File: config.mk
export PLATFORM = asap7
export DESIGN_NAME = mem_arbiter
export DESIGN_NICKNAME = d
export VERILOG_FILES = /design/src/rtl/mem_arbiter.sv
export SDC_FILE = /design/constraint.sdc
export NUM_CORES = 1
export LEC_CHECK = 0
export ABC_AREA = 1
export BUFFER_PORTS_ARGS = -buffer_cell BUFx2_ASAP7_75t_R
export CAP_MARGIN = 20
export CORE_ASPECT_RATIO = 1.25
export CORE_UTILIZATION = 40
export CORNER = TC
export DETAILED_ROUTE_END_ITERATION = 8
export PLACE_DENSITY = 0.78
export SLEW_MARGIN = 25
export SYNTH_ARGS = -nofsm -noshare
export SYNTH_HDL_FRONTEND = slang
export SYNTH_SLANG_ARGS = --single-unit
File: constraint.sdc
# times in ps, capacitances in fF
create_clock -name clk -period 655 [get_ports clk]
set_clock_uncertainty 15 [all_clocks]
set_input_delay 196.5 -clock clk [delete_from_list [all_inputs] [get_ports clk]]
set_output_delay 196.5 -clock clk [all_outputs]
set_load 10 [all_outputs]
File: src/rtl/mem_arbiter.sv
// Round-robin arbiter sharing one memory port between the IFU (read-only) and LSU (read/write).
// Each transaction walks IDLE -> [WAIT] -> ISSUE -> RESP, so men pulses exactly once.
module mem_arbiter #(
    parameter int ADDR_W  = 64,
    parameter int DATA_W  = 64,
    parameter int MASK_W  = 8,
    parameter int LATENCY = 1
) (
    input  logic              clk,
    input  logic              rst,
    input  logic              stop,
    input  logic              ifu_req_valid,
    output logic              ifu_req_ready,
    input  logic [ADDR_W-1:0] ifu_addr,
    output logic              ifu_resp_valid,
    output logic [DATA_W-1:0] ifu_rdata,
    input  logic              lsu_req_valid,
    output logic              lsu_req_ready,
    input  logic              lsu_wen,
    input  logic [ADDR_W-1:0] lsu_addr,
    input  logic [DATA_W-1:0] lsu_wdata,
    input  logic [MASK_W-1:0] lsu_wmask,
    output logic              lsu_resp_valid,
    output logic [DATA_W-1:0] lsu_rdata,
    output logic              men,
    output logic              mwen,
    output logic [ADDR_W-1:0] raddr,
    output logic [ADDR_W-1:0] waddr,
    output logic [DATA_W-1:0] wdata,
    output logic [MASK_W-1:0] wmask,
    input  logic [DATA_W-1:0] rdata,
    output logic              busy
);

    typedef enum logic [1:0] {S_IDLE, S_WAIT, S_ISSUE, S_RESP} state_t;
    typedef enum logic {GNT_IFU, GNT_LSU} gnt_t;

    localparam logic [3:0] CNT_INIT = 4'(LATENCY - 1);

    state_t             state_q, state_d;
    gnt_t               last_grant_q, gid_q, pick;
    logic               accept;
    logic [3:0]         cnt_q;
    logic [ADDR_W-1:0]  addr_q;
    logic               wen_q;
    logic [DATA_W-1:0]  wdata_q;
    logic [MASK_W-1:0]  wmask_q;
    logic [DATA_W-1:0]  ifu_rdata_q, lsu_rdata_q;

    // NOTE: every signal driven here gets a default first so no latch is inferred.
    always_comb begin
        state_d       = state_q;
        pick          = GNT_IFU;
        accept        = 1'b0;
        ifu_req_ready = 1'b0;
        lsu_req_ready = 1'b0;
        men           = 1'b0;
        mwen          = 1'b0;
        raddr         = '0;
        waddr         = '0;
        wdata         = '0;
        wmask         = '0;
        case (state_q)
            S_IDLE: begin
                if (!stop && (ifu_req_valid || lsu_req_valid)) begin
                    // On a tie the requester not served last time wins.
                    if (ifu_req_valid && lsu_req_valid)
                        pick = (last_grant_q == GNT_IFU) ? GNT_LSU : GNT_IFU;
                    else if (lsu_req_valid)
                        pick = GNT_LSU;
                    accept        = 1'b1;
                    ifu_req_ready = (pick == GNT_IFU);
                    lsu_req_ready = (pick == GNT_LSU);
                    state_d       = (CNT_INIT != 4'd0) ? S_WAIT : S_ISSUE;
                end
            end
            S_WAIT: begin
                if (cnt_q <= 4'd1)
                    state_d = S_ISSUE;
            end
            S_ISSUE: begin
                men  = 1'b1;
                mwen = wen_q;
                if (wen_q) begin
                    waddr = addr_q;
                    wdata = wdata_q;
                    wmask = wmask_q;
                end else begin
                    raddr = addr_q;
                end
                state_d = S_RESP;
            end
            S_RESP: state_d = S_IDLE;
            default: state_d = S_IDLE;
        endcase
    end

    // NOTE: sequential state uses non-blocking assignments so all registers update together.
    always_ff @(posedge clk) begin
        if (rst) begin
            state_q      <= S_IDLE;
            last_grant_q <= GNT_LSU;
            gid_q        <= GNT_IFU;
            cnt_q        <= '0;
            addr_q       <= '0;
            wen_q        <= 1'b0;
            wdata_q      <= '0;
            wmask_q      <= '0;
            ifu_rdata_q  <= '0;
            lsu_rdata_q  <= '0;
        end else begin
            state_q <= state_d;
            if (accept) begin
                gid_q        <= pick;
                last_grant_q <= pick;
                cnt_q        <= CNT_INIT;
                addr_q       <= (pick == GNT_IFU) ? ifu_addr : lsu_addr;
                wen_q        <= (pick == GNT_LSU) && lsu_wen;
                wdata_q      <= (pick == GNT_LSU) ? lsu_wdata : '0;
                wmask_q      <= (pick == GNT_LSU) ? lsu_wmask : '0;
            end
            if (state_q == S_WAIT)
                cnt_q <= cnt_q - 4'd1;
            // Response data is captured during ISSUE and held until the next response.
            if (state_q == S_ISSUE) begin
                if (gid_q == GNT_IFU)
                    ifu_rdata_q <= rdata;
                else
                    lsu_rdata_q <= wen_q ? '0 : rdata;
            end
        end
    end

    assign ifu_resp_valid = (state_q == S_RESP) && (gid_q == GNT_IFU);
    assign lsu_resp_valid = (state_q == S_RESP) && (gid_q == GNT_LSU);
    assign ifu_rdata      = ifu_rdata_q;
    assign lsu_rdata      = lsu_rdata_q;
    assign busy           = (state_q != S_IDLE);

endmodule

==> impl_metrics.tcl, run 1 <==
set metrics [dict create \
    status "finished clean" \
    grt_pass1_wl_um 8918 \
    rows 95 \
    cpLargestDelayFamily "buffers and inverters" \
    dr.pass1.iters 4 \
    yosys.area.top_type_share 0.3728 \
    routedWlPerCell_um 2.404 \
    fmax_ghz 1.592 \
    yosys.area.top_type "DFFHQNx1" \
    num_antenna_cells 0 \
    gp_congestion 0.6094 \
    max_stage_delay_ps 74 \
    yosys_warnings 1 \
    cts_setup_buffers 0 \
    initial_utilization 0.4036 \
    min_to "wdata_q[34]" \
    dp_hpwl_um 4422 \
    totalWireLength_um 6015 \
    fin_util 0.4919 \
    ant_nets 0 \
    hold_viol_final 0 \
    min_from "wdata_q[34]" \
    grtUsageTotal 0.1086 \
    synth_top_cells_by_area "DFFHQNx1 37%, AOI21x1 18%, OA21x2 9.3%" \
    hold_path_class "reg2reg" \
    root_buffer "BUFx8" \
    crit_type "reg2out" \
    critPathBufInv 3 \
    synth.distinct_cells 23 \
    endpoint_kind "primary output" \
    cts_max_level 1 \
    period_minus_slack_ps 628.3 \
    final_cells 2502 \
    grt_pass1_vias 16405 \
    setup_viol 0 \
    nets 2572 \
    num_io_pins 605 \
    coreArea_um2 529.1 \
    wl_m4_um 1058 \
    cts_max_path_buffers 3 \
    async_flop_share 0 \
    grt-ovfl-total 0 \
    hold_ws_ps 51.17 \
    synth_ff_type "DFFHQNx1" \
    r2r-end "addr_q[2]" \
    tritoncts "done" \
    wl_m2_um 2032 \
    slew_headroom 0.2100 \
    path_cells "INVx2 > NOR2x2 > BUFx6f > AND3x1 > BUFx2" \
    cts_resized 0 \
    synth_common_cells "340 x INVx1, 335 x AOI21x1, 273 x DFFHQNx1, 206 x AND3x1, 194 x OA21x2" \
    crit_required_ps 444 \
    crit_path_start_kind "flip-flop" \
    slew_violations 0 \
    drive_above_1_share 0.3759 \
    grt_max_degree 130 \
    r2r-start "state_q[1]" \
    cap_violations 0 \
    area_growth_pct 21.89 \
    clk_latency_ps 89 \
    die_y_um 27.83 \
    die_area_um2 630.8 \
    syn_nets 2093 \
    cts_buffers 16 \
    total_power_uw 1247 \
    rsz0062_at_grt "false" \
    hold-path-cell-count 2 \
    ys_ff_latch 273 \
    synth.cell_area_um2 213.5 \
    peakVddDrop_mv 2.997 \
    fin_setup_tns_ps 0 \
    placedCellCount 2470 \
    chipWidth_um 22.67 \
    yosysMostFrequentCell "INVx1" \
    dr_total_vias 18021 \
    netlist_instances 1823 \
    crit_fanout 60 \
    timing.final.crit_share 0.9592 \
    dr.first_iter.drc_count 510 \
    worst-slew-pin-transition_ps 252.8 \
    holdBufCountCts 0 \
    reg2reg_depth 7 \
    port_buffers 604 \
    crit_slowest_cell "DFFHQNx1" \
    vias_per_cell 7.203 \
    worst_ep_arrival_time_ps 417 \
    r2r_slack_ps 232 \
    drc 0 \
    dr_wl_m3_um 2592 \
    p_leak_uw 0.2547 \
    clk_pin_slew_worst_paths_ps 19 \
    ys_seq_area_frac 0.3728 \
    syn-mean-instance-area_um2 0.1171 \
    cts.sinks 273 \
    power.density_nw_per_um2 4790 \
]
[flip-flops by register name, summed over array words and instances (netlist names)]
| name | count |
|---|---|
| wen_q | 1 |
| lsu_rdata | 64 |
| addr_q | 64 |
| wmask_q | 8 |
| last_grant_q | 1 |
| ifu_rdata | 64 |
| cnt_q | 4 |
| wdata_q | 64 |
| state_q | 2 |
| gid_q | 1 |
[how the worst max path moves through the flow]
stage,start,to,slack [ps],cells after the start
after detailed placement,ifu_req_valid,ifu_req_ready,83,4
after global routing,state_q[0],raddr[51],10,5
after global placement,ifu_req_valid,ifu_req_ready,84,4
after CTS,state_q[0],raddr[51],28,5
final,state_q[0],waddr[52],27,5
after floorplan,lsu_req_valid,lsu_req_ready,120,4
[routing by layer]
metal | vias up | part of all wire | GRT usage
M1 | 6869 | - | -
M2 | 9407 | 0.34 | 0.2359
M3 | 1455 | 0.43 | 0.1976
M4 | 288 | 0.18 | 0.06817
M5 | 2 | 0.055 | 0.03505
M6 | 0 | 0 | 0
M7 | - | 0 | 0
[layout by cell type (no fill, tap or decap), types with 2 or more instances in the layout]
cell type / instances
AND3x1: 206
AND4x1: 65
AO21x1: 74
AOI21x1: 335
BUFx10: 3
BUFx16f: 14
BUFx2: 607
BUFx24: 4
BUFx3: 11
BUFx4f: 2
BUFx6f: 15
BUFx8: 4
DFFHQNx1: 271
INVx1: 336
INVx2: 4
INVx3: 4
INVx4: 2
NAND2x1: 139
NOR2x1: 6
OA21x2: 194
OAI21x1: 4
OR3x1: 5
[cells by family (layout without fill, tap and decap cells)]
group           Yosys count  in the layout  share of synthesized area
flops                   273            273                     0.3728
simple gates            425            425                     0.1804
buf+inv                 517           1006                     0.1378
compound gates          608            608                     0.3090
[metrics by stage]
stage	area (um2)	setup slack, ps
2_1_floorplan	213.5	119.6
3_3_place_gp	252.4	83.52
3_5_place_dp	252.4	83.29
4_1_cts	258.5	28.13
5_1_grt	260.3	9.628
6_report	260.3	26.74
[worst min-delay path: stages, from the launching register on]
cell and delay (ps):
DFFHQNx1 52, AO21x1 18, AOI21x1 9
[report_power, final]
group	switching (uW)	internal [uW]
Combinational	231	99.2
Clock	174	188
Sequential	14.9	539
[layout make-up]
class	count	area (um2)
clock buffers	25	5.949
inverters	343	15.18
well taps	190	5.540
multi-input cells	1033	104.5
fillers	2578	268.8
flip-flops and latches	273	79.65
repair buffers	635	49.24
clock inverters	3	0.2187
(Power assumes the default switching activity.)
==> run 2, diff against run 1 <==
--- a/config.mk
+++ b/config.mk
@@ -5,14 +5,13 @@
 export SDC_FILE = /design/constraint.sdc
 export NUM_CORES = 1
 export LEC_CHECK = 0
-export ABC_AREA = 1
 export BUFFER_PORTS_ARGS = -buffer_cell BUFx2_ASAP7_75t_R
 export CAP_MARGIN = 20
 export CORE_ASPECT_RATIO = 1.25
 export CORE_UTILIZATION = 40
 export CORNER = TC
 export DETAILED_ROUTE_END_ITERATION = 8
-export PLACE_DENSITY = 0.78
+export PLACE_DENSITY = 0.72
 export SLEW_MARGIN = 25
 export SYNTH_ARGS = -nofsm -noshare
 export SYNTH_HDL_FRONTEND = slang
==> constraint.sdc (replaced) <==
# times in ps, capacitances in fF
create_clock -name clk -period 655 [get_ports clk]
set_clock_uncertainty 15 [all_clocks]
set_input_delay 65.5 -clock clk [delete_from_list [all_inputs] [get_ports clk]]
set_output_delay 65.5 -clock clk [all_outputs]
set_load 10 [all_outputs]
==> impl_metrics.tcl, run 2 <==
set metrics [dict create \
    vias_per_cell 6.773 \
    die_area_um2 565.7 \
    rsz0062_at_grt "false" \
    ys_seq_area_frac 0.4197 \
    ys_ff_latch 273 \
    r2r-start "state_q[1]" \
    dr_total_vias 15916 \
    async_flop_share 0 \
    yosysMostFrequentCell "NOR2x1" \
    hold_ws_ps 12.11 \
    period_minus_slack_ps 585.4 \
    hold_path_class "in2reg" \
    status "finished clean" \
    placedCellCount 2179 \
    grt_pass1_wl_um 8029 \
    seq_area_um2 79.61 \
    yosys.area.top_type "DFFHQNx1" \
    chipWidth_um 21.48 \
    num_io_pins 605 \
    crit_path_start_kind "flip-flop" \
    fill_cells 2224 \
    tritoncts "done" \
    crit_path_end "wdata[61]" \
    routedWlPerCell_um 2.283 \
    crit_required_ps 575 \
    synth.cell_area_um2 189.7 \
    clk_latency_ps 90 \
    cts_max_path_buffers 3 \
    setup_viol 0 \
    slew_headroom 0.2862 \
    totalWireLength_um 5364 \
    final_cells 2350 \
    r2r-end "addr_q[62]" \
    slew_violations 0 \
    dp_hpwl_um 3824 \
    netlist_instances 1515 \
    die_y_um 26.34 \
    synth.distinct_cells 23 \
    clk_pin_slew_worst_paths_ps 21 \
    yosys.area.top_type_share 0.4197 \
    multi_input_area_um2 93.36 \
    hold_viol_final 0 \
    crit_fanout 52 \
    worst-slew-pin-transition_ps 228.4 \
    mostFrequentLayoutCells "744 x BUFx2, 277 x NOR2x1, 273 x DFFHQNx1" \
    fmax_ghz 1.708 \
    drive_above_1_share 0.5198 \
    layout_commonest_cell "BUFx2" \
    cp-startpoint "state_q[0]" \
    cts_buffers 16 \
    r2r_slack_ps 244 \
    grtUsageTotal 0.1086 \
    gp_congestion 0.5878 \
    synth_common_cells "277 x NOR2x1, 273 x DFFHQNx1, 137 x INVx1, 133 x AND2x2, 129 x NAND2x1" \
    cts.sinks 273 \
    yosys_warnings 1 \
    reg2reg_depth 7 \
    endpoint_kind "primary output" \
    synth_ff_type "DFFHQNx1" \
    syn-mean-instance-area_um2 0.1252 \
    nets 2434 \
    p_leak_uw 0.2385 \
    rows 89 \
    drc 0 \
    syn_nets 1785 \
    timing.final.crit_share 0.8938 \
    area_growth_pct 31.28 \
    num_antenna_cells 0 \
    dr.pass1.iters 5 \
    grt-ovfl-total 0 \
    cts_max_level 1 \
    synth_top_cells_by_area "DFFHQNx1 42%, NOR2x1 13%, OA211x2 7.9%" \
    root_buffer "BUFx8" \
    crit_type "reg2out" \
    worst_ep_arrival_time_ps 505 \
    coreArea_um2 467.1 \
    fin_setup_tns_ps 0 \
    peakVddDrop_mv 1.899 \
    total_power_uw 1260 \
    port_buffers 604 \
    initial_utilization 0.4060 \
    ant_nets 0 \
    power.density_nw_per_um2 5059 \
    grt_max_degree 130 \
    cap_violations 0 \
    grt_pass1_vias 15019 \
    dr.first_iter.drc_count 328 \
]
run 2: cell types whose count changed after synthesis, sizes merged, moves of 9 or more:
cell,change
AOI21,-333
NOR2,+270
INV,-206
AND2,+133
AND3,-129
OA211,+128
OA21,-118
AO22,+64
AND4,-62
BUF,-43
NAND2,-9
run 2: timing repair:
action | CTS | global route
hold buffers | 137 | 2
setup endpoints to repair | 0 | 0
gates resized for setup | 0 | 0
setup buffers | 0 | 0
hold endpoints to repair | 175 | 2
run 2: kinds of logic after synthesis:
group / after synthesis / synth area share
AO/OA/AOI/OAI: 341 / 0.1985
buffers and inverters: 268 / 0.08802
flip-flops: 273 / 0.4197
AND/OR/NAND/NOR: 633 / 0.2937
run 2: stage by stage:
step,util,setup WS (ps),instance area (um2)
2_1_floorplan,-,305.6,189.7
3_3_place_gp,0.4922,209.5,229.9
3_5_place_dp,0.4922,205.4,229.9
4_1_cts,0.5271,112.5,246.2
5_1_grt,0.5330,62.78,249.0
6_report,0.5330,69.58,249.0
run 2: area by class of cell:
| type | count | area share |
|---|---|---|
| repair buffers | 762 | 0.2350 |
| flip-flops and latches | 273 | 0.3197 |
| well taps | 178 | 0.02085 |
| clock buffers | 24 | 0.02465 |
| multi-input cells | 974 | 0.3749 |
| inverters | 137 | 0.02424 |
| clock inverters | 2 | 0.0005856 |
run 2: worst min-delay path by stage:
| stage | from | to | depth (start not counted) |
|---|---|---|---|
| floorplan | cnt_q[3] | cnt_q[3] | 2 |
| global placement | cnt_q[3] | cnt_q[3] | 2 |
| detailed placement | cnt_q[3] | cnt_q[3] | 2 |
| CTS | lsu_wdata[5] | wdata_q[5] | 3 |
| global route | ifu_addr[10] | addr_q[10] | 3 |
| finish | lsu_wdata[53] | wdata_q[53] | 4 |
run 2: critical path: stages (launching register included):
cell      delay [ps]
DFFHQNx1          82
INVx1             45
OR3x1             48
BUFx10            35
BUFx24            63
NOR2x1            31
BUFx2             46
run 2: per-layer routing:
layer / wire length (um) / GRT usage / vias up
M7: 1 / 0 / -
M6: 0 / 0 / 16
M5: 434 / 0.05365 / 16
M4: 736 / 0.05568 / 376
M3: 2288 / 0.1955 / 1216
M2: 1903 / 0.2340 / 8080
M1: - / - / 6212
run 2: power by group:
group	switching, uW	internal, uW
registers	34.1	545
logic	186	127
clock network	171	196
==> run 3, diff against run 2 <==
--- a/config.mk
+++ b/config.mk
@@ -12,6 +12,7 @@
 export CORNER = TC
 export DETAILED_ROUTE_END_ITERATION = 8
 export PLACE_DENSITY = 0.72
+export REMOVE_ABC_BUFFERS = 1
 export SLEW_MARGIN = 25
 export SYNTH_ARGS = -nofsm -noshare
 export SYNTH_HDL_FRONTEND = slang
==> impl_metrics.tcl, run 3 (same netlist as run 2, synthesis figures left out) <==
set metrics [dict create \
    slew_violations 0 \
    setup_viol 0 \
    fin_setup_tns_ps 0 \
    gp_congestion 0.6130 \
    fmax_ghz 1.809 \
    vias_per_cell 6.850 \
    cts_max_path_buffers 3 \
    crit_path_start_kind "flip-flop" \
    dp_hpwl_um 4199 \
    dr_total_vias 16131 \
    rows 89 \
    grt_pass1_vias 14931 \
    crit_required_ps 575 \
    worst_ep_arrival_time_ps 472 \
    port_buffers 604 \
    worst-slew-pin-transition_ps 233.6 \
    area_growth_pct 31.10 \
    nets 2437 \
    clk_pin_slew_worst_paths_ps 19 \
    grt-ovfl-total 0 \
    initial_utilization 0.4060 \
    p_leak_uw 0.2363 \
    hold_ws_ps 1.687 \
    crit_type "reg2out" \
    totalWireLength_um 5713 \
    seq_area_um2 79.61 \
    endpoint_kind "primary output" \
    mostFrequentLayoutCells "739 x BUFx2, 277 x NOR2x1, 273 x DFFHQNx1" \
    power.density_nw_per_um2 5181 \
    fill_cells 2231 \
    cts_setup_buffers 0 \
    max_stage_delay_ps 81 \
    dr.pass1.iters 4 \
    drive_above_1_share 0.5209 \
    multi_input_area_um2 93.36 \
    root_buffer "BUFx8" \
    ant_nets 0 \
    timing.final.crit_share 0.8438 \
    peakVddDrop_mv 1.928 \
    fin_util 0.5323 \
    timing.final.ws_setup_ps 102.3 \
    crit_slowest_cell "DFFHQNx1" \
    chipWidth_um 21.48 \
    dr.first_iter.drc_count 387 \
    path_cells "INVx1 > OR3x1 > BUFx6f > NOR2x1 > BUFx2" \
    slew_headroom 0.2699 \
    layout_commonest_cell "BUFx2" \
    grtUsageTotal 0.1152 \
    die_area_um2 565.7 \
    hold_viol_final 0 \
    grt_max_degree 133 \
    status "finished clean" \
    num_antenna_cells 0 \
    routedWlPerCell_um 2.426 \
    cts_max_level 1 \
    num_io_pins 605 \
    cts_buffers 16 \
    cts.sinks 273 \
    crit_fanout 53 \
    drc 0 \
    die_y_um 26.34 \
    tritoncts "done" \
    hold_path_class "in2reg" \
    rsz0062_at_grt "false" \
    grt_pass1_wl_um 8446 \
    cap_violations 0 \
    place_ws_ps 218.4 \
    period_minus_slack_ps 552.7 \
    coreArea_um2 467.1 \
    clk_latency_ps 85 \
]
==> run 3: cell count changes in the layout (fill, tap and decap cells not counted), sizes merged <==
cell and delta:
BUF +4, CKINVDC +1
==> run 3: area by class of cell <==
cell class	instances	share of cell area
Clock inverter	3	0.002228
Sequential cell	273	0.3202
Inverter	137	0.02428
Clock buffer	25	0.02697
Multi-Input combinational cell	974	0.3755
Timing Repair Buffer	765	0.2300
Tap cell	178	0.02087
==> run 3: metal layers <==
layer  track usage  wire [um]
M2          0.2632       2082
M3          0.2093       2424
M4         0.07019        991
M5         0.02640        213
M6               0          0
M7               0          0
==> run 3: worst paths after layout <==
kind,start,end,slack [ps],cells past startpoint
worst max-delay path,state_q[0],wmask[0],102,5
worst min-delay path,lsu_wdata[57],wdata_q[57],2,3
worst max register to register,state_q[1],lsu_rdata[16],220,5
worst min register to register,cnt_q[3],cnt_q[3],56,2
==> run 3: timing repair <==
action / CTS / global route
hold buffers: 123 / 12
resized for setup: 0 / 0
hold endpoints to repair: 149 / 12
==> run 3: worst max-delay path: cells and delay by family (launching register included) <==
family / cells / cell delay, ps
buf+inv: 3 / 150
flops: 1 / 81
simple gates: 2 / 104
==> run 3: per-stage QoR <==
stage	cell area, um2	std cells	power [uW]
after global placement	230.9	2190	889.6
after CTS	247.1	2341	1291
after floorplan	179.0	1384	839.1
after detailed placement	230.9	2190	891.2
final	248.6	2355	1288
after global routing	248.6	2355	1318
==> run 3: power breakdown <==
part	internal [uW]	leakage, uW	switching [uW]
logic	124	0.165	189
registers	544	0.0606	34.3
clock network	218	0.0108	179
